Note: the PDK is modified. The flow below ran on ASAP7 with modified .lib files, in which the cells' delays, pin capacitances and power were randomly rescaled. The results are therefore not those of the original ASAP7. The other PDK files (.lef, .gds, wire RC) are unchanged.

[src/rtl/seq_chunk_adder.sv]
// Multi-cycle WIDTH-bit add/subtract, one CHUNK-bit slice per cycle with a registered carry.
// Latency: start accepted at edge k gives done plus sum/cout/ovf after edge k+NCH.
// Backpressure: start is ignored while busy; there is no output stall.
module seq_chunk_adder #(
    parameter int WIDTH = 16,
    parameter int CHUNK = 4
) (
    input  logic             clk,
    input  logic             rst,
    input  logic             start,
    input  logic [WIDTH-1:0] a,
    input  logic [WIDTH-1:0] b,
    input  logic             cin,
    input  logic             sub,
    output logic             busy,
    output logic             done,
    output logic [WIDTH-1:0] sum,
    output logic             cout,
    output logic             ovf
);
    localparam int NCH = WIDTH / CHUNK;
    localparam int CW  = (NCH > 1) ? $clog2(NCH) : 1;
    localparam logic [CW-1:0] LAST = CW'(NCH - 1);

    typedef enum logic {IDLE, RUN} state_t;

    state_t           state_q, state_d;
    logic [WIDTH-1:0] a_q, b_q, res_q, res_d;
    logic             carry_q;
    logic [CW-1:0]    cnt_q;
    logic [CHUNK-1:0] a_ch, b_ch;
    logic [CHUNK:0]   ch_add;
    logic             accept, fin, last;

    // Operands shift right each cycle, so the active slice always sits in the low CHUNK bits
    // and the result fills in from the top.
    assign a_ch   = a_q[CHUNK-1:0];
    assign b_ch   = b_q[CHUNK-1:0];
    assign ch_add = {1'b0, a_ch} + {1'b0, b_ch} + {{CHUNK{1'b0}}, carry_q};
    assign res_d  = WIDTH'({ch_add[CHUNK-1:0], res_q} >> CHUNK);
    assign last   = (cnt_q == LAST);
    assign busy   = (state_q == RUN);

    always_ff @(posedge clk or posedge rst) begin
        if (rst) begin
            state_q <= IDLE;
        end else begin
            state_q <= state_d;
        end
    end

    always_comb begin
        state_d = state_q;
        accept  = 1'b0;
        fin     = 1'b0;
        case (state_q)
            IDLE: begin
                if (start) begin
                    accept  = 1'b1;
                    state_d = RUN;
                end
            end
            RUN: begin
                if (last) begin
                    fin     = 1'b1;
                    state_d = IDLE;
                end
            end
            default: state_d = IDLE;
        endcase
    end

    always_ff @(posedge clk or posedge rst) begin
        if (rst) begin
            a_q     <= '0;
            b_q     <= '0;
            res_q   <= '0;
            carry_q <= 1'b0;
            cnt_q   <= '0;
            done    <= 1'b0;
            sum     <= '0;
            cout    <= 1'b0;
            ovf     <= 1'b0;
        end else begin
            done <= fin;
            if (accept) begin
                a_q     <= a;
                b_q     <= b ^ {WIDTH{sub}};
                carry_q <= sub | cin;
                cnt_q   <= '0;
                res_q   <= '0;
            end else if (state_q == RUN) begin
                a_q     <= a_q >> CHUNK;
                b_q     <= b_q >> CHUNK;
                carry_q <= ch_add[CHUNK];
                res_q   <= res_d;
                cnt_q   <= last ? '0 : cnt_q + CW'(1);
            end
            // On the final slice the low bits of a_q/b_q hold the operand MSBs.
            if (fin) begin
                sum  <= res_d;
                cout <= ch_add[CHUNK];
                ovf  <= (a_ch[CHUNK-1] == b_ch[CHUNK-1]) && (ch_add[CHUNK-1] != a_ch[CHUNK-1]);
            end
        end
    end
endmodule

[config.mk]
export PLATFORM = asap7
export DESIGN_NAME = seq_chunk_adder
export DESIGN_NICKNAME = d
export VERILOG_FILES = /design/src/rtl/seq_chunk_adder.sv
export SDC_FILE = /design/constraint.sdc
export NUM_CORES = 1
export LEC_CHECK = 0
export ABC_AREA = 0
export ABC_CLOCK_PERIOD_IN_PS = 500
export BUFFER_PORTS_ARGS = -buffer_cell BUFx2_ASAP7_75t_R
export CAP_MARGIN = 30
export CORE_AREA = 3 3 13.2 13.4
export CORNER = TC
export CTS_CLUSTER_SIZE = 20
export DETAILED_ROUTE_END_ITERATION = 8
export DIE_AREA = 0 0 16.2 16.4
export PLACE_DENSITY = 0.79
export SLEW_MARGIN = 20
export SYNTH_ARGS = -nofsm -noshare
export SYNTH_HDL_FRONTEND = slang
export SYNTH_SLANG_ARGS = --single-unit
export TC_NLDM_LIB_FILES = /design/modified/asap7sc7p5t_AO_RVT_TT_nldm_211120.lib /design/modified/asap7sc7p5t_INVBUF_RVT_TT_nldm_220122.lib /design/modified/asap7sc7p5t_OA_RVT_TT_nldm_211120.lib /design/modified/asap7sc7p5t_SIMPLE_RVT_TT_nldm_211120.lib /design/modified/asap7sc7p5t_SEQ_RVT_TT_nldm_220123.lib
[constraint.sdc]
# times in ps, capacitances in fF
create_clock -name clk -period 500 [get_ports clk]
set_clock_uncertainty 10 [all_clocks]
set_input_delay 0 -clock clk [delete_from_list [all_inputs] [get_ports clk]]
set_output_delay 0 -clock clk [all_outputs]
set_load 0.5 [all_outputs]
[asap7_excerpts/config.mk]
# Some lines of asap7/config.mk
# The design's config.mk overrides what is set with ?=.
export DONT_USE_CELLS          = *x1p*_ASAP7* *xp*_ASAP7*
export DONT_USE_CELLS          += SDF* ICG*
export PLACE_DENSITY ?= 0.60
export MIN_ROUTING_LAYER       ?= M2
export MIN_CLK_ROUTING_LAYER   ?= M4
export MAX_ROUTING_LAYER       ?= M7
[asap7_excerpts/tech.lef]
# Some lines of asap7/lef/asap7_tech_1x_201209.lef
LAYER M2
  TYPE ROUTING ;
  DIRECTION HORIZONTAL ;
  WIDTH 0.018 ;
  PITCH 0.045 0.036 ;
END M2
LAYER M3
  TYPE ROUTING ;
  DIRECTION VERTICAL ;
  PITCH 0.036 ;
  WIDTH 0.018 ;
END M3
LAYER M4
  TYPE ROUTING ;
  DIRECTION HORIZONTAL ;
  PITCH 0.048 ;
  WIDTH 0.024 ;
END M4
LAYER M5
  TYPE ROUTING ;
  DIRECTION VERTICAL ;
  PITCH 0.048 ;
  WIDTH 0.024 ;
END M5
LAYER M6
  TYPE ROUTING ;
  DIRECTION HORIZONTAL ;
  PITCH 0.064 ;
  WIDTH 0.032 ;
END M6
LAYER M7
  TYPE ROUTING ;
  DIRECTION VERTICAL ;
  PITCH 0.064 ;
  WIDTH 0.032 ;
  TYPE ROUTING ;
  DIRECTION VERTICAL ;
END M7
# Some lines of asap7/lef/asap7sc7p5t_28_R_1x_220121a.lef
SITE asap7sc7p5t
  CLASS CORE ;
  SIZE 0.054 BY 0.270 ;
END asap7sc7p5t
[asap7_excerpts/setRC.tcl]
# Some lines of asap7/setRC.tcl
# kohm/um and fF/um, for estimates until the routed wires are extracted.
set_layer_rc -layer M2 -resistance 4.62311E-02 -capacitance 1.84542E-01
set_layer_rc -layer M3 -resistance 3.63251E-02 -capacitance 1.53955E-01
set_layer_rc -layer M4 -resistance 2.03083E-02 -capacitance 1.89434E-01
set_layer_rc -layer M5 -resistance 1.93005E-02 -capacitance 1.71593E-01
set_layer_rc -layer M6 -resistance 1.18619E-02 -capacitance 1.76146E-01
set_layer_rc -layer M7 -resistance 1.25311E-02 -capacitance 1.47030E-01
set_wire_rc -signal -resistance 3.23151E-02 -capacitance 1.73323E-01
set_wire_rc -clock -resistance 5.13971E-02 -capacitance 1.44549E-01
[asap7_excerpts/modified/cells.lib]
/* Modified .lib (not the original ASAP7 values) */
/* An excerpt, not the whole library; the values are the modified ones that the flow read. Cells:
   for some kinds of gate, the type with the most total area after synthesis of run 1. Some cells of
   the worst setup path after synthesis of run 1 are included. Some of that path's arcs have their
   delay table, with only the index points near the path's slews and loads. Of an arc's conditions,
   only those that set its delay on the path are kept. The other tables are samples, cut to their
   first index points. All files have the units and conditions of the first. Other cells, attributes
   and tables are omitted. */
/* /design/modified/asap7sc7p5t_AO_RVT_TT_nldm_211120.lib (modified) */
library (asap7sc7p5t_AO_RVT_TT_nldm_211120) {
  delay_model : table_lookup;
  capacitive_load_unit (1,ff);
  leakage_power_unit : "1pW";
  time_unit : "1ps";
  voltage_unit : "1V";
  nom_voltage : 0.7;
  lu_table_template (delay_template_7x7_x1) {
    variable_1 : input_net_transition;
    variable_2 : total_output_net_capacitance;
  }
  cell (AO21x1_ASAP7_75t_R) {
    area : 0.08748;
    pin (Y) {
      direction : output;
      function : "(A1 * A2) + (B)";
      max_capacitance : 46.08;
      timing () {
        related_pin : "A2";
        timing_sense : positive_unate;
        timing_type : combinational;
        cell_rise (delay_template_7x7_x1) {
          index_1 ("5, 10, 20");
          index_2 ("0.72, 1.44, 2.88");
          values ( \
            "16.9718, 20.3062, 26.3689", \
            "18.5125, 21.84, 27.9067", \
            "21.4353, 24.7508, 30.8436" \
          );
        }
      }
    }
    pin (A1) {
      direction : input;
      capacitance : 0.550465;
      rise_capacitance : 0.550465;
      fall_capacitance : 0.542004;
    }
    pin (A2) {
      direction : input;
      capacitance : 0.56432;
      rise_capacitance : 0.56432;
      fall_capacitance : 0.563914;
    }
    pin (B) {
      direction : input;
      capacitance : 0.56503;
      rise_capacitance : 0.558865;
      fall_capacitance : 0.56503;
    }
  }
  cell (AOI21x1_ASAP7_75t_R) {
    area : 0.11664;
    leakage_power () {
      value : 82.5234;
    }
    pin (Y) {
      direction : output;
      function : "(!A1 * !B) + (!A2 * !B)";
      max_capacitance : 23.04;
    }
    pin (A1) {
      direction : input;
      capacitance : 1.10139;
      rise_capacitance : 1.08784;
      fall_capacitance : 1.10139;
    }
    pin (A2) {
      direction : input;
      capacitance : 0.953656;
      rise_capacitance : 0.953656;
      fall_capacitance : 0.95284;
    }
    pin (B) {
      direction : input;
      capacitance : 1.12303;
      rise_capacitance : 1.12303;
      fall_capacitance : 1.12108;
    }
  }
}
/* /design/modified/asap7sc7p5t_INVBUF_RVT_TT_nldm_220122.lib (modified) */
library (asap7sc7p5t_INVBUF_RVT_TT_nldm_211120) {
  lu_table_template (delay_template_7x7_x1) {
    variable_1 : input_net_transition;
    variable_2 : total_output_net_capacitance;
  }
  cell (BUFx2_ASAP7_75t_R) {
    area : 0.0729;
    leakage_power () {
      value : 77.7628;
    }
    pin (Y) {
      direction : output;
      function : "A";
      max_capacitance : 92.16;
      timing () {
        related_pin : "A";
        timing_sense : positive_unate;
        timing_type : combinational;
        cell_rise (delay_template_7x7_x1) {
          index_1 ("5, 10");
          index_2 ("1.44, 2.88, 5.76");
          values ( \
            "18.1674, 21.7244, 28.134", \
            "20.0745, 23.5567, 30.0838" \
          );
        }
      }
    }
    pin (A) {
      direction : input;
      capacitance : 0.55565;
      rise_capacitance : 0.55565;
      fall_capacitance : 0.555599;
    }
  }
  cell (INVx1_ASAP7_75t_R) {
    area : 0.04374;
    leakage_power () {
      value : 20.4635;
    }
    pin (Y) {
      direction : output;
      function : "!A";
      max_capacitance : 46.08;
      timing () {
        related_pin : "A";
        timing_sense : negative_unate;
        timing_type : combinational;
        cell_rise (delay_template_7x7_x1) {
          index_1 ("20, 40, 80");
          index_2 ("2.88, 5.76");
          values ( \
            "27.0907, 41.5456", \
            "36.1422, 51.1512", \
            "49.5881, 69.5291" \
          );
        }
      }
    }
    pin (A) {
      direction : input;
      capacitance : 0.663323;
      rise_capacitance : 0.663323;
      fall_capacitance : 0.663022;
    }
  }
}
/* /design/modified/asap7sc7p5t_OA_RVT_TT_nldm_211120.lib (modified) */
library (asap7sc7p5t_OA_RVT_TT_nldm_211120) {
  lu_table_template (delay_template_7x7_x1) {
    variable_1 : input_net_transition;
    variable_2 : total_output_net_capacitance;
  }
  power_lut_template (power_template_7x7_x1) {
    variable_1 : input_transition_time;
    variable_2 : total_output_net_capacitance;
  }
  cell (OA211x2_ASAP7_75t_R) {
    area : 0.11664;
    leakage_power () {
      value : 64.9629;
    }
    pin (Y) {
      direction : output;
      function : "(A1 * B * C) + (A2 * B * C)";
      max_capacitance : 92.16;
      timing () {
        related_pin : "A1";
        timing_sense : positive_unate;
        timing_type : combinational;
        cell_rise (delay_template_7x7_x1) {
          index_1 ("5, 10, 20");
          index_2 ("1.44, 2.88");
          values ( \
            "30.9985, 35.9318", \
            "32.6588, 37.5983", \
            "36.3058, 41.2274" \
          );
        }
      }
      internal_power () {
        related_pin : "C";
        when : "(!A1 * A2 * B)";
        rise_power (power_template_7x7_x1) {
          index_1 ("5, 10");
          index_2 ("1.44, 2.88");
          values ( \
            "0.105822, 0.109298", \
            "0.104713, 0.108267" \
          );
        }
      }
    }
    pin (A1) {
      direction : input;
      capacitance : 0.453926;
      rise_capacitance : 0.449304;
      fall_capacitance : 0.453926;
    }
    pin (A2) {
      direction : input;
      capacitance : 0.480724;
      rise_capacitance : 0.480485;
      fall_capacitance : 0.480724;
    }
    pin (B) {
      direction : input;
      capacitance : 0.366245;
      rise_capacitance : 0.366245;
      fall_capacitance : 0.360421;
    }
    pin (C) {
      direction : input;
      capacitance : 0.376142;
      rise_capacitance : 0.376142;
      fall_capacitance : 0.368146;
    }
  }
}
/* /design/modified/asap7sc7p5t_SIMPLE_RVT_TT_nldm_211120.lib (modified) */
library (asap7sc7p5t_SIMPLE_RVT_TT_nldm_211120) {
  lu_table_template (delay_template_7x7_x1) {
    variable_1 : input_net_transition;
    variable_2 : total_output_net_capacitance;
  }
  power_lut_template (power_template_7x7_x1) {
    variable_1 : input_transition_time;
    variable_2 : total_output_net_capacitance;
  }
  cell (AND3x1_ASAP7_75t_R) {
    area : 0.08748;
    leakage_power () {
      value : 50.38;
    }
    pin (Y) {
      direction : output;
      function : "(A * B * C)";
      max_capacitance : 46.08;
      timing () {
        related_pin : "A";
        timing_sense : positive_unate;
        timing_type : combinational;
        cell_rise (delay_template_7x7_x1) {
          index_1 ("5, 10, 20");
          index_2 ("0.72, 1.44, 2.88");
          values ( \
            "23.2174, 27.2267, 34.0835", \
            "24.5909, 28.6504, 35.4284", \
            "27.629, 31.5718, 38.4165" \
          );
        }
      }
    }
    pin (A) {
      direction : input;
      capacitance : 0.583857;
      rise_capacitance : 0.583211;
      fall_capacitance : 0.583857;
    }
    pin (B) {
      direction : input;
      capacitance : 0.547485;
      rise_capacitance : 0.547485;
      fall_capacitance : 0.53569;
    }
    pin (C) {
      direction : input;
      capacitance : 0.546767;
      rise_capacitance : 0.546767;
      fall_capacitance : 0.533884;
    }
  }
  cell (FAx1_ASAP7_75t_R) {
    area : 0.20412;
    pin (CON) {
      direction : output;
      function : "(!A * !B) + (!A * !CI) + (!B * !CI)";
      max_capacitance : 46.08;
      timing () {
        related_pin : "B";
        timing_sense : negative_unate;
        timing_type : combinational;
        when : "(A * !CI)";
        cell_fall (delay_template_7x7_x1) {
          index_1 ("40, 80");
          index_2 ("2.88, 5.76, 11.52");
          values ( \
            "40.8213, 57.9938, 91.7524", \
            "53.2519, 72.0238, 105.911" \
          );
        }
      }
    }
    pin (SN) {
      direction : output;
      function : "(A * B * !CI) + (A * !B * CI) + (!A * B * CI) + (!A * !B * !CI)";
      max_capacitance : 46.08;
    }
    pin (A) {
      direction : input;
      capacitance : 2.55774;
      rise_capacitance : 2.55261;
      fall_capacitance : 2.55774;
    }
    pin (B) {
      direction : input;
      capacitance : 2.79539;
      rise_capacitance : 2.7942;
      fall_capacitance : 2.79539;
    }
    pin (CI) {
      direction : input;
      capacitance : 2.09224;
      rise_capacitance : 2.08922;
      fall_capacitance : 2.09224;
    }
  }
  cell (MAJx2_ASAP7_75t_R) {
    area : 0.13122;
    leakage_power () {
      value : 80.6228;
    }
    pin (Y) {
      direction : output;
      function : "(A * B) + (A * C) + (B * C)";
      max_capacitance : 92.16;
    }
    pin (A) {
      direction : input;
      capacitance : 0.836665;
      rise_capacitance : 0.836156;
      fall_capacitance : 0.836665;
    }
    pin (B) {
      direction : input;
      capacitance : 1.57879;
      rise_capacitance : 1.56628;
      fall_capacitance : 1.57879;
    }
    pin (C) {
      direction : input;
      capacitance : 1.34261;
      rise_capacitance : 1.34261;
      fall_capacitance : 1.34145;
    }
  }
  cell (NAND2x1_ASAP7_75t_R) {
    area : 0.08748;
    leakage_power () {
      value : 66.6019;
    }
    pin (Y) {
      direction : output;
      function : "(!A) + (!B)";
      max_capacitance : 46.08;
      timing () {
        related_pin : "A";
        timing_sense : negative_unate;
        timing_type : combinational;
        cell_rise (delay_template_7x7_x1) {
          index_1 ("5, 10");
          index_2 ("0.72, 1.44, 2.88");
          values ( \
            "10.7922, 13.875, 19.8877", \
            "12.5762, 15.7602, 21.7528" \
          );
        }
      }
      internal_power () {
        related_pin : "B";
        rise_power (power_template_7x7_x1) {
          index_1 ("5, 10, 20");
          index_2 ("0.72, 1.44, 2.88");
          values ( \
            "0.172567, 0.179431, 0.184991", \
            "0.165778, 0.171156, 0.177377", \
            "0.159062, 0.163154, 0.169353" \
          );
        }
      }
    }
    pin (A) {
      direction : input;
      capacitance : 0.960478;
      rise_capacitance : 0.960478;
      fall_capacitance : 0.925352;
    }
    pin (B) {
      direction : input;
      capacitance : 0.960621;
      rise_capacitance : 0.959178;
      fall_capacitance : 0.960621;
    }
  }
  cell (NOR3x1_ASAP7_75t_R) {
    area : 0.16038;
    leakage_power () {
      value : 70.2645;
    }
    pin (Y) {
      direction : output;
      function : "(!A * !B * !C)";
      max_capacitance : 46.08;
      timing () {
        related_pin : "A";
        timing_sense : negative_unate;
        timing_type : combinational;
        cell_rise (delay_template_7x7_x1) {
          index_1 ("5, 10");
          index_2 ("0.72, 1.44");
          values ( \
            "9.16335, 12.1511", \
            "10.5101, 13.5807" \
          );
        }
      }
    }
    pin (A) {
      direction : input;
      capacitance : 1.72375;
      rise_capacitance : 1.72375;
      fall_capacitance : 1.71972;
    }
    pin (B) {
      direction : input;
      capacitance : 1.67446;
      rise_capacitance : 1.60733;
      fall_capacitance : 1.67446;
    }
    pin (C) {
      direction : input;
      capacitance : 1.61811;
      rise_capacitance : 1.5439;
      fall_capacitance : 1.61811;
    }
  }
  cell (OR3x1_ASAP7_75t_R) {
    area : 0.08748;
    leakage_power () {
      value : 63.2234;
    }
    pin (Y) {
      direction : output;
      function : "(A) + (B) + (C)";
      max_capacitance : 46.08;
      timing () {
        related_pin : "A";
        timing_sense : positive_unate;
        timing_type : combinational;
        cell_rise (delay_template_7x7_x1) {
          index_1 ("5, 10, 20");
          index_2 ("0.72, 1.44");
          values ( \
            "19.5579, 24.0565", \
            "22.0212, 26.5113", \
            "26.2474, 30.7484" \
          );
        }
      }
    }
    pin (A) {
      direction : input;
      capacitance : 0.703896;
      rise_capacitance : 0.703896;
      fall_capacitance : 0.7014;
    }
    pin (B) {
      direction : input;
      capacitance : 0.658144;
      rise_capacitance : 0.644674;
      fall_capacitance : 0.658144;
    }
    pin (C) {
      direction : input;
      capacitance : 0.658484;
      rise_capacitance : 0.643758;
      fall_capacitance : 0.658484;
    }
  }
  cell (TIEHIx1_ASAP7_75t_R) {
    area : 0.04374;
    leakage_power () {
      value : 0.447185;
    }
    pin (H) {
      direction : output;
      function : "1";
    }
  }
  cell (XNOR2x2_ASAP7_75t_R) {
    area : 0.16038;
    pin (Y) {
      direction : output;
      function : "(A * B) + (!A * !B)";
      max_capacitance : 92.16;
      timing () {
        related_pin : "B";
        timing_sense : negative_unate;
        timing_type : combinational;
        when : "!A";
        cell_fall (delay_template_7x7_x1) {
          index_1 ("40, 80");
          index_2 ("1.44, 2.88, 5.76");
          values ( \
            "57.34, 62.2904, 70.3606", \
            "64.9959, 69.9105, 77.9559" \
          );
        }
      }
    }
    pin (A) {
      direction : input;
      capacitance : 1.14773;
      rise_capacitance : 1.1427;
      fall_capacitance : 1.14773;
    }
    pin (B) {
      direction : input;
      capacitance : 1.10961;
      rise_capacitance : 1.10961;
      fall_capacitance : 0.986209;
    }
  }
  cell (XOR2x2_ASAP7_75t_R) {
    area : 0.16038;
    leakage_power () {
      value : 150.756;
    }
    pin (Y) {
      direction : output;
      function : "(A * !B) + (!A * B)";
      max_capacitance : 92.16;
    }
    pin (A) {
      direction : input;
      capacitance : 1.08659;
      rise_capacitance : 0.990193;
      fall_capacitance : 1.08659;
    }
    pin (B) {
      direction : input;
      capacitance : 1.147;
      rise_capacitance : 1.147;
      fall_capacitance : 1.13792;
    }
  }
}
/* /design/modified/asap7sc7p5t_SEQ_RVT_TT_nldm_220123.lib (modified) */
library (asap7sc7p5t_SEQ_RVT_TT_nldm_220123) {
  lu_table_template (delay_template_7x7) {
    variable_1 : input_net_transition;
    variable_2 : total_output_net_capacitance;
  }
  power_lut_template (passive_power_template_7x1) {
    variable_1 : input_transition_time;
  }
  cell (DFFASRHQNx1_ASAP7_75t_R) {
    area : 0.37908;
    leakage_power () {
      value : 170.247;
    }
    pin (QN) {
      direction : output;
      function : "IQN";
      max_capacitance : 46.08;
      timing () {
        related_pin : "CLK";
        timing_sense : non_unate;
        timing_type : rising_edge;
        cell_fall (delay_template_7x7) {
          index_1 ("5, 10");
          index_2 ("0.72, 1.44");
          values ( \
            "89.4609, 99.4074", \
            "92.3875, 102.357" \
          );
        }
      }
    }
    pin (CLK) {
      direction : input;
      capacitance : 0.59714;
      rise_capacitance : 0.59714;
      fall_capacitance : 0.594814;
      internal_power () {
        when : "(!D * !RESETN * !SETN * !QN)";
        rise_power (passive_power_template_7x1) {
          index_1 ("5, 10, 20");
          values ( \
            "0.157538, 0.155824, 0.152945" \
          );
        }
      }
    }
    pin (D) {
      direction : input;
      capacitance : 0.724566;
      rise_capacitance : 0.724566;
      fall_capacitance : 0.720794;
    }
    pin (RESETN) {
      direction : input;
      capacitance : 0.954329;
      rise_capacitance : 0.954329;
      fall_capacitance : 0.951148;
    }
    pin (SETN) {
      direction : input;
      capacitance : 1.39249;
      rise_capacitance : 1.38964;
      fall_capacitance : 1.39249;
    }
    ff (IQN,IQNN) {
      clear : "!SETN";
      clocked_on : "CLK";
      next_state : "!D";
      preset : "!RESETN";
    }
  }
}
Results with the modified .lib:
# Cells and area after synthesis of run 1, for the excerpt's cell types
[synth_cells_by_type]
columns = ["lib_cell", "n", "area_um2"]
rows = [
  ["DFFASRHQNx1", 67, 25.398],
  ["NAND2x1", 48, 4.199],
  ["OA211x2", 32, 3.732],
  ["XOR2x2", 13, 2.085],
  ["BUFx2", 26, 1.895],
  ["INVx1", 43, 1.881],
  ["AOI21x1", 13, 1.516],
  ["AO21x1", 17, 1.487],
  ["XNOR2x2", 8, 1.283],
  ["OR3x1", 10, 0.875],
  ["MAJx2", 4, 0.525],
  ["FAx1", 2, 0.408],
  ["AND3x1", 4, 0.350],
  ["NOR3x1", 1, 0.160],
  ["TIEHIx1", 1, 0.044],
  ["types not in the excerpt (11)", 42, 4.461],
  ["all cells", 331, 50.301],
]

# Cell delays on the worst setup path before layout of run 1
# Ideal clock, no wire load.
[synth_path_start]
path_type = "register to register"
launch_clock_arrival_ps = 0.0
[synth_path_arcs]
columns = ["lib_cell", "arc", "edges", "input_transition_ps", "fanout", "load_fF", "arc_delay_ps", "t_out_ps"]
rows = [
  ["DFFASRHQNx1", "CLK to QN", "rise to fall", 0.0, 1, 0.66, 85.7, 85.7],
  ["INVx1", "A to Y", "fall to rise", 35.4, 2, 3.24, 35.9, 121.7],
  ["FAx1", "B to CON", "rise to fall", 45.6, 2, 3.43, 45.9, 167.6],
  ["FAx1", "CI to CON", "fall to rise", 60.6, 2, 1.77, 45.5, 213.1],
  ["XNOR2x2", "B to Y", "rise to fall", 68.3, 1, 0.99, 61.2, 274.3],
  ["XNOR2x2", "B to Y", "fall to rise", 15.2, 2, 1.13, 41.6, 315.9],
  ["AO21x1", "A2 to Y", "rise to rise", 16.9, 1, 0.72, 20.6, 336.5],
]
[synth_capture]
arrival_time_ps = 336.5
t_required_ps = 454.6
setup_slack_ps = 118.1

Results with the modified .lib:
==> results.rst, run 1 <==
.. list-table::
   :header-rows: 1

   * - Metric
     - Value
   * - Total power divided by cell area
     - 8988 nW/µm²
   * - Netlist cell types
     - 26
   * - Final core utilization
     - 66.19%
   * - Postcts setup bufs
     - 0
   * - DP Wirelength
     - 701.4 µm
   * - Maximum level of the CTS H-tree
     - 3
   * - Area growth, synth to finish
     - 33.45%
   * - Highest metal layer with signal wires
     - M5
   * - Post-route ant nets
     - 0
   * - Number of core rows
     - 37
   * - Number of filler instances in the final layout
     - 501
   * - Post-place setup slack
     - 95.63 ps
   * - Slew Viols, Final
     - 0
   * - M4 wire length
     - 134 µm
   * - Die Footprint
     - 265.7 µm²
   * - Sw Share
     - 48.28%
   * - Global placer's final weighted congestion
     - 0.5261
   * - Run status
     - finished clean
   * - Critical path class
     - reg -> reg
   * - Critical Path Source Type
     - flop
   * - Count of mapped cells out of synthesis
     - 331
   * - # diodes
     - 0
   * - Global-route wire length before repair
     - 1676 µm
   * - Transition at the pin with the smallest max-transition slack
     - 193.4 ps
   * - Power spent charging and discharging nets
     - 0.0002913 W
   * - Final number of hold-violating endpoints
     - 0
   * - Largest net degree at the start of global routing
     - 46
   * - Tightest slew margin relative to the limit
     - 39.57%
   * - Internal power component
     - 0.0003120 W
   * - Total gr overflow
     - 0
   * - Leakage power total
     - 25.27 nW
   * - Yosys synthesis warning count
     - 1
   * - Number of search-and-repair iterations in the first detailed-routing pass
     - 4
   * - Tightest hold margin
     - 3.368 ps
   * - Worst min path class
     - in -> reg
   * - Avg WL per Cell
     - 1.697 µm
   * - Setup repair after global routing missed its margin
     - no
   * - Clk network pwr share
     - 17.9%
   * - Fmax
     - 2.368 GHz
   * - Drt drc
     - 0
   * - Core region area
     - 101.4 µm²
   * - Critical Path End Type
     - flop
   * - Most frequent cells in the layout
     - BUFx2_ASAP7_75t_R (170), DFFASRHQNx1_ASAP7_75t_R (67), TIEHIx1_ASAP7_75t_R (67)
   * - Mapped cell area
     - 50.30 µm²
   * - Combinational share of power
     - 48.0%
   * - Clock buffers created by TritonCTS
     - 9
   * - Worst Path Arrival
     - 460 ps
   * - # port buffers
     - 56
   * - Wl on M2
     - 353 µm
   * - Data required, critical path
     - 538 ps
   * - Total area of multi-input combinational cells
     - 20.30 µm²
   * - Final Setup Violations
     - 0
   * - Worst IR drop on VDD
     - 0.003218 V
   * - Sequential fraction of the synthesis area
     - 50.49%
   * - Vias post-DR
     - 3,659
   * - Fin worst setup slack
     - 77.72 ps
   * - Yosys reg bits
     - 67
   * - Starting density of the core
     - 49.60%
   * - Ratio of cells with drive above 1 in the final layout
     - 48.27%
   * - Number of nets in the layout
     - 583
   * - Clock tree from TritonCTS
     - built
   * - Clock Latency Late Sink
     - 73 ps
   * - Max Cap Violations
     - 0
   * - Mapped Avg Cell Area
     - 0.1520 µm²
   * - Proportion of register bits with asynchronous set or reset after synthesis
     - 100.0%
   * - Final Critical Period
     - 422.3 ps
   * - Horizontal extent of the die
     - 16.20 µm
   * - Number of global-route vias before repair
     - 3,516
   * - Clock slew seen by the registers of the worst setup and hold paths
     - 48 ps
   * - Share of the clock period used by the worst path
     - 84.46%
   * - Total clock sinks
     - 67
   * - Top flip-flop cell by instance count after synthesis
     - DFFASRHQNx1_ASAP7_75t_R
   * - Reg area
     - 25.40 µm²
   * - Die H
     - 16.40 µm
   * - Maximum fanout encountered on the critical timing path
     - 2
   * - Clk buf depth
     - 2
   * - M3 wirelength from detailed routing
     - 514 µm
   * - Via-per-instance ratio
     - 5.873
   * - Combined global-route utilization of all metal layers
     - 4.831%
   * - Final sum of negative setup slack
     - 0 ps
   * - Fraction of power consumed by sequential logic
     - 34.1%
   * - Number of DRC markers in iteration 0
     - 76
   * - Root Driver
     - BUFx2_ASAP7_75t_R
   * - # IOs
     - 57
   * - Most common cell after layout, fill and taps aside
     - BUFx2_ASAP7_75t_R
   * - Final routed wirelength across all metal layers
     - 1057 µm
## cells in the mapped netlist (all sizes together), types with 4 or more instances
cell type   n  area share (%)
AND3        4            0.70
AO21       17             3.0
AOI21      13             3.0
BUF        32             5.0
DFFASRHQN  67              50
INV        45             4.0
MAJ         4             1.0
NAND2      48             8.3
OA21       17             3.4
OA211      32             7.4
OAI21      11             2.6
OR3        11             1.9
XNOR2       8             2.6
XOR2       13             4.1
## final timing paths
path / from / to / slack (ps) / depth (start not counted)
max in group asynchronous: rst / b_q[7]$_DFFE_PP0P_ / 372 / 9
worst min-delay path: b[10] / b_q[10]$_DFFE_PP0P_ / 3 / 6
min in group asynchronous: rst / a_q[7]$_DFFE_PP0P_ / 9 / 8
worst max register to register: b_q[0]$_DFFE_PP0P_ / carry_q$_DFFE_PP0P_ / 78 / 8
worst min register to register: a_q[13]$_DFFE_PP0P_ / a_q[9]$_DFFE_PP0P_ / 72 / 1
worst max-delay path: b_q[0]$_DFFE_PP0P_ / carry_q$_DFFE_PP0P_ / 78 / 8
## final cells by class
| class | count | area share, % |
|---|---|---|
| Tap cell | 74 | 3.215 |
| Timing Repair Buffer | 168 | 18.87 |
| Multi-Input combinational cell | 186 | 30.23 |
| Clock buffer | 11 | 1.672 |
| Inverter | 45 | 3.084 |
| Tie cell | 67 | 4.366 |
| Clock inverter | 5 | 0.7168 |
| Sequential cell | 67 | 37.84 |
## what timing repair did
action | in CTS | in global routing
hold buffers | 104 | 1
endpoints found under the hold margin | 78 | 1
resized for setup | 0 | 0
## worst max-delay path, cell delays in order (launching register included)
cell                     delay (ps)
DFFASRHQNx1_ASAP7_75t_R         109
INVx1_ASAP7_75t_R                37
FAx1_ASAP7_75t_R                 50
FAx1_ASAP7_75t_R                 50
INVx1_ASAP7_75t_R                29
MAJx2_ASAP7_75t_R                36
MAJx2_ASAP7_75t_R                33
OAI21x1_ASAP7_75t_R              17
BUFx2_ASAP7_75t_R                26
## cell families (layout without fill, tap and decap cells)
kind of cell	count (synthesis)	after routing	synth area share (%)
compound gates	92	92	19.97
buf+inv	77	229	9.072
flops	67	67	50.49
simple gates	67	67	11.83
xor+xnor	21	21	6.696
fa+ha+maj	6	6	1.855
other cells	1	67	0.08696
## state kept, by name, summed over array words and instances (netlist names)
register	count
b_q	16
ovf	1
sum	16
a_q	16
busy	1
res_q	12
carry_q	1
cnt_q	2
cout	1
done	1
## metrics by stage
stage | instances | area, µm² | power, W
after floorplan | 397 | 53.19 | 0.0004304
after global placement | 500 | 57.37 | 0.0004726
after detailed placement | 500 | 57.37 | 0.0004801
after CTS | 620 | 66.56 | 0.0006061
after global routing | 623 | 67.13 | 0.0006350
final | 623 | 67.13 | 0.0006033
## power by group through the flow
stage	Sequential [W]	Clock [W]	Combinational [W]
after floorplan	0.000199	0	0.000231
after global placement	0.000208	0	0.000264
after detailed placement	0.000210	0	0.000270
after CTS	0.000207	0.000108	0.000292
after global routing	0.000211	0.000113	0.000311
final	0.000206	0.000108	0.000290
## layer usage
| metal | GRT usage, % | vias up |
|---|---|---|
| M1 | - | 1421 |
| M2 | 9.531 | 2003 |
| M3 | 9.573 | 199 |
| M4 | 2.505 | 36 |
| M5 | 2.033 | 0 |
| M6 | 0 | 0 |
| M7 | 0 | - |
(Power assumes the default switching activity.)
==> inputs of run 2 (changes only) <==
--- a/config.mk
+++ b/config.mk
@@ -6,7 +6,7 @@
 export NUM_CORES = 1
 export LEC_CHECK = 0
 export ABC_AREA = 0
-export ABC_CLOCK_PERIOD_IN_PS = 500
+export ABC_CLOCK_PERIOD_IN_PS = 435
 export BUFFER_PORTS_ARGS = -buffer_cell BUFx2_ASAP7_75t_R
 export CAP_MARGIN = 30
 export CORE_AREA = 3 3 13.2 13.4
==> constraint.sdc (replaced) <==
# times in ps, capacitances in fF
create_clock -name clk -period 435 [get_ports clk]
set_clock_uncertainty 10 [all_clocks]
set_input_delay 0 -clock clk [delete_from_list [all_inputs] [get_ports clk]]
set_output_delay 0 -clock clk [all_outputs]
set_load 0.5 [all_outputs]
Results with the modified .lib:
==> run 2 against run 1 <==
Setup slack got worse by 62 ps. Cell count stayed put. Register-to-register slack worse by 62 ps. Critical path depth stayed put. Die area unchanged. Via count fell by 0.46%. Core utilization increased by 0.24 points. Non-clock buffer count stayed put. Hold slack lost 0.54 ps. Combinational power increased by 14%. Sequential share of layout area decreased by 0.14 points. Fmax up 0.61%. Critical path type unchanged.
==> results.rst, run 2 (synthesized netlist as in run 1, its figures left out) <==
.. list-table::
   :header-rows: 1

   * - Metric
     - Value
   * - Final sum of negative setup slack
     - 0 ps (unchanged)
   * - Number of nets in the layout
     - 583 (unchanged)
   * - Core region area
     - 101.4 µm² (unchanged)
   * - Worst min path class
     - in -> reg (unchanged)
   * - Die H
     - 16.40 µm (unchanged)
   * - # port buffers
     - 56 (unchanged)
   * - Setup repair after global routing missed its margin
     - no (unchanged)
   * - Vias post-DR
     - 3,642 (was 3,659)
   * - Data required, critical path
     - 474 ps (was 538 ps)
   * - Most frequent cells in the layout
     - BUFx2_ASAP7_75t_R (171), DFFASRHQNx1_ASAP7_75t_R (67), TIEHIx1_ASAP7_75t_R (67) (was BUFx2_ASAP7_75t_R (170), DFFASRHQNx1_ASAP7_75t_R (67), TIEHIx1_ASAP7_75t_R (67))
   * - Tightest hold margin
     - 2.826 ps (was 3.368 ps)
   * - Critical Path Source Type
     - flop (unchanged)
   * - Clock slew seen by the registers of the worst setup and hold paths
     - 46 ps (was 48 ps)
   * - Global placer's final weighted congestion
     - 0.5392 (was 0.5261)
   * - Final number of hold-violating endpoints
     - 0 (unchanged)
   * - Combinational share of power
     - 46.6% (was 48.0%)
   * - Largest net degree at the start of global routing
     - 68 (was 46)
   * - Fmax
     - 2.383 GHz (was 2.368 GHz)
   * - Number of cells on the worst reg-to-reg path
     - 8 (unchanged)
   * - Internal reg-to-reg setup slack
     - 15 ps (was 78 ps)
   * - Cells on Worst Hold Path
     - 5 (was 6)
   * - Clk network pwr share
     - 20.0% (was 17.9%)
   * - Via-per-instance ratio
     - 5.846 (was 5.873)
   * - Run status
     - finished clean (unchanged)
   * - Fraction of power consumed by sequential logic
     - 33.4% (was 34.1%)
   * - Ratio of cells with drive above 1 in the final layout
     - 48.27% (unchanged)
   * - Clock tree from TritonCTS
     - built (unchanged)
   * - DP Wirelength
     - 672.6 µm (was 701.4 µm)
   * - Final Critical Period
     - 419.7 ps (was 422.3 ps)
   * - Endpoint with the worst hold slack
     - b_q[4]$_DFFE_PP0P_ (was b_q[10]$_DFFE_PP0P_)
   * - Overall power
     - 0.0007103 W (was 0.0006033 W)
   * - Internal power component
     - 0.0003774 W (was 0.0003120 W)
   * - Maximum level of the CTS H-tree
     - 3 (unchanged)
   * - Critical path class
     - reg -> reg (unchanged)
   * - Clock buffers created by TritonCTS
     - 9 (unchanged)
   * - Global-route wire length before repair
     - 1687 µm (was 1676 µm)
   * - # IOs
     - 57 (unchanged)
   * - Number of DRC markers in iteration 0
     - 121 (was 76)
   * - # diodes
     - 0 (unchanged)
   * - Clk buf depth
     - 2 (unchanged)
   * - Total power divided by cell area
     - 10,540 nW/µm² (was 8988 nW/µm²)
   * - Number of search-and-repair iterations in the first detailed-routing pass
     - 3 (was 4)
   * - Worst IR drop on VDD
     - 0.003582 V (was 0.003218 V)
   * - Total clock sinks
     - 67 (unchanged)
   * - Number of global-route vias before repair
     - 3,485 (was 3,516)
   * - Combined global-route utilization of all metal layers
     - 4.891% (was 4.831%)
   * - Total gr overflow
     - 0 (unchanged)
   * - Post-place setup slack
     - 38.04 ps (was 95.63 ps)
   * - Worst Path Arrival
     - 459 ps (was 460 ps)
   * - Area growth, synth to finish
     - 33.94% (was 33.45%)
   * - Power spent charging and discharging nets
     - 0.0003329 W (was 0.0002913 W)
   * - Fin worst setup slack
     - 15.29 ps (was 77.72 ps)
   * - Share of the clock period used by the worst path
     - 96.49% (was 84.46%)
   * - Largest registers ranked by flip-flop count
     - a_q (16), b_q (16), sum (16) (unchanged)
   * - Final routed wirelength across all metal layers
     - 1067 µm (was 1057 µm)
   * - Hold Crit Start
     - b[4] (was b[10])
   * - Slew Viols, Final
     - 0 (unchanged)
   * - Sw Share
     - 46.86% (was 48.28%)
   * - End of the worst register-to-register path
     - carry_q$_DFFE_PP0P_ (unchanged)
   * - Postcts setup bufs
     - 0 (unchanged)
   * - Die Footprint
     - 265.7 µm² (unchanged)
   * - Clock Latency Late Sink
     - 72 ps (was 73 ps)
   * - Number of core rows
     - 37 (unchanged)
   * - Leakage power total
     - 25.56 nW (was 25.27 nW)
   * - Transition at the pin with the smallest max-transition slack
     - 192.2 ps (was 193.4 ps)
   * - Reg2reg start
     - b_q[0]$_DFFE_PP0P_ (unchanged)
   * - Drt drc
     - 0 (unchanged)
   * - Horizontal extent of the die
     - 16.20 µm (unchanged)
   * - Post-route ant nets
     - 0 (unchanged)
   * - Tightest slew margin relative to the limit
     - 39.93% (was 39.57%)
   * - Max Cap Violations
     - 0 (unchanged)
   * - Critical Path End Type
     - flop (unchanged)
   * - Maximum fanout encountered on the critical timing path
     - 2 (unchanged)
   * - Most common cell after layout, fill and taps aside
     - BUFx2_ASAP7_75t_R (unchanged)
   * - Starting density of the core
     - 49.60% (unchanged)
   * - Root Driver
     - BUFx2_ASAP7_75t_R (unchanged)
   * - Avg WL per Cell
     - 1.713 µm (was 1.697 µm)
   * - Final Setup Violations
     - 0 (unchanged)
==> run 2: worst max-delay path, stage by stage (launching register included) <==
cell and delay (ps):
DFFASRHQNx1_ASAP7_75t_R 110, INVx1_ASAP7_75t_R 37, FAx1_ASAP7_75t_R 50, FAx1_ASAP7_75t_R 48
INVx1_ASAP7_75t_R 29, MAJx2_ASAP7_75t_R 36, MAJx2_ASAP7_75t_R 33, OAI21x1_ASAP7_75t_R 16
BUFx2_ASAP7_75t_R 27
==> run 2: layout make-up <==
cell class | instances | area, µm²
flip-flops and latches | 67 | 25.40
multi-input cells | 186 | 20.30
inverters | 45 | 2.070
well taps | 74 | 2.158
tie cells | 67 | 2.931
fillers | 502 | 34.04
clock inverters | 4 | 0.3645
repair buffers | 168 | 12.54
clock buffers | 12 | 1.618
==> run 2: worst max path at each step <==
stage	to	slack (ps)	cells after the start	startpoint
2_1_floorplan	res_q[14]$_DFFE_PP0P_	53	6	b_q[0]$_DFFE_PP0P_
3_3_place_gp	res_q[14]$_DFFE_PP0P_	45	6	a_q[0]$_DFFE_PP0P_
3_5_place_dp	sum[14]$_DFFE_PP0P_	38	6	a_q[0]$_DFFE_PP0P_
4_1_cts	carry_q$_DFFE_PP0P_	17	8	a_q[0]$_DFFE_PP0P_
5_1_grt	carry_q$_DFFE_PP0P_	2	8	a_q[0]$_DFFE_PP0P_
6_report	carry_q$_DFFE_PP0P_	15	8	b_q[0]$_DFFE_PP0P_
==> run 2: per-stage QoR <==
stage	util [%]	area, µm²	instances
floorplan	-	53.19	397
global placement	56.68	57.49	500
detailed placement	56.68	57.49	500
CTS	66.22	67.16	620
global route	66.43	67.37	623
finish	66.43	67.37	623
==> run 2: what timing repair did <==
item	in CTS	in global routing
hold buffers	104	3
endpoints found under the setup margin	0	0
hold endpoints to repair	101	4
==> run 2: routing by layer <==
layer	up-vias	wire length [µm]	share of wire, %	GRT usage, %
M7	-	0	0	0
M6	0	0	0	0
M5	0	54	5.1	1.928
M4	32	136	13	2.578
M3	223	520	49	9.550
M2	1966	354	33	9.894
M1	1421	-	-	-
==> run 2: power groups by stage <==
stage / logic [W] / registers, W / clock network, W
floorplan: 0.000266 / 0.000229 / 0
global placement: 0.000304 / 0.000240 / 0
detailed placement: 0.000309 / 0.000242 / 0
CTS: 0.000335 / 0.000238 / 0.000143
global route: 0.000355 / 0.000243 / 0.000149
finish: 0.000331 / 0.000237 / 0.000142
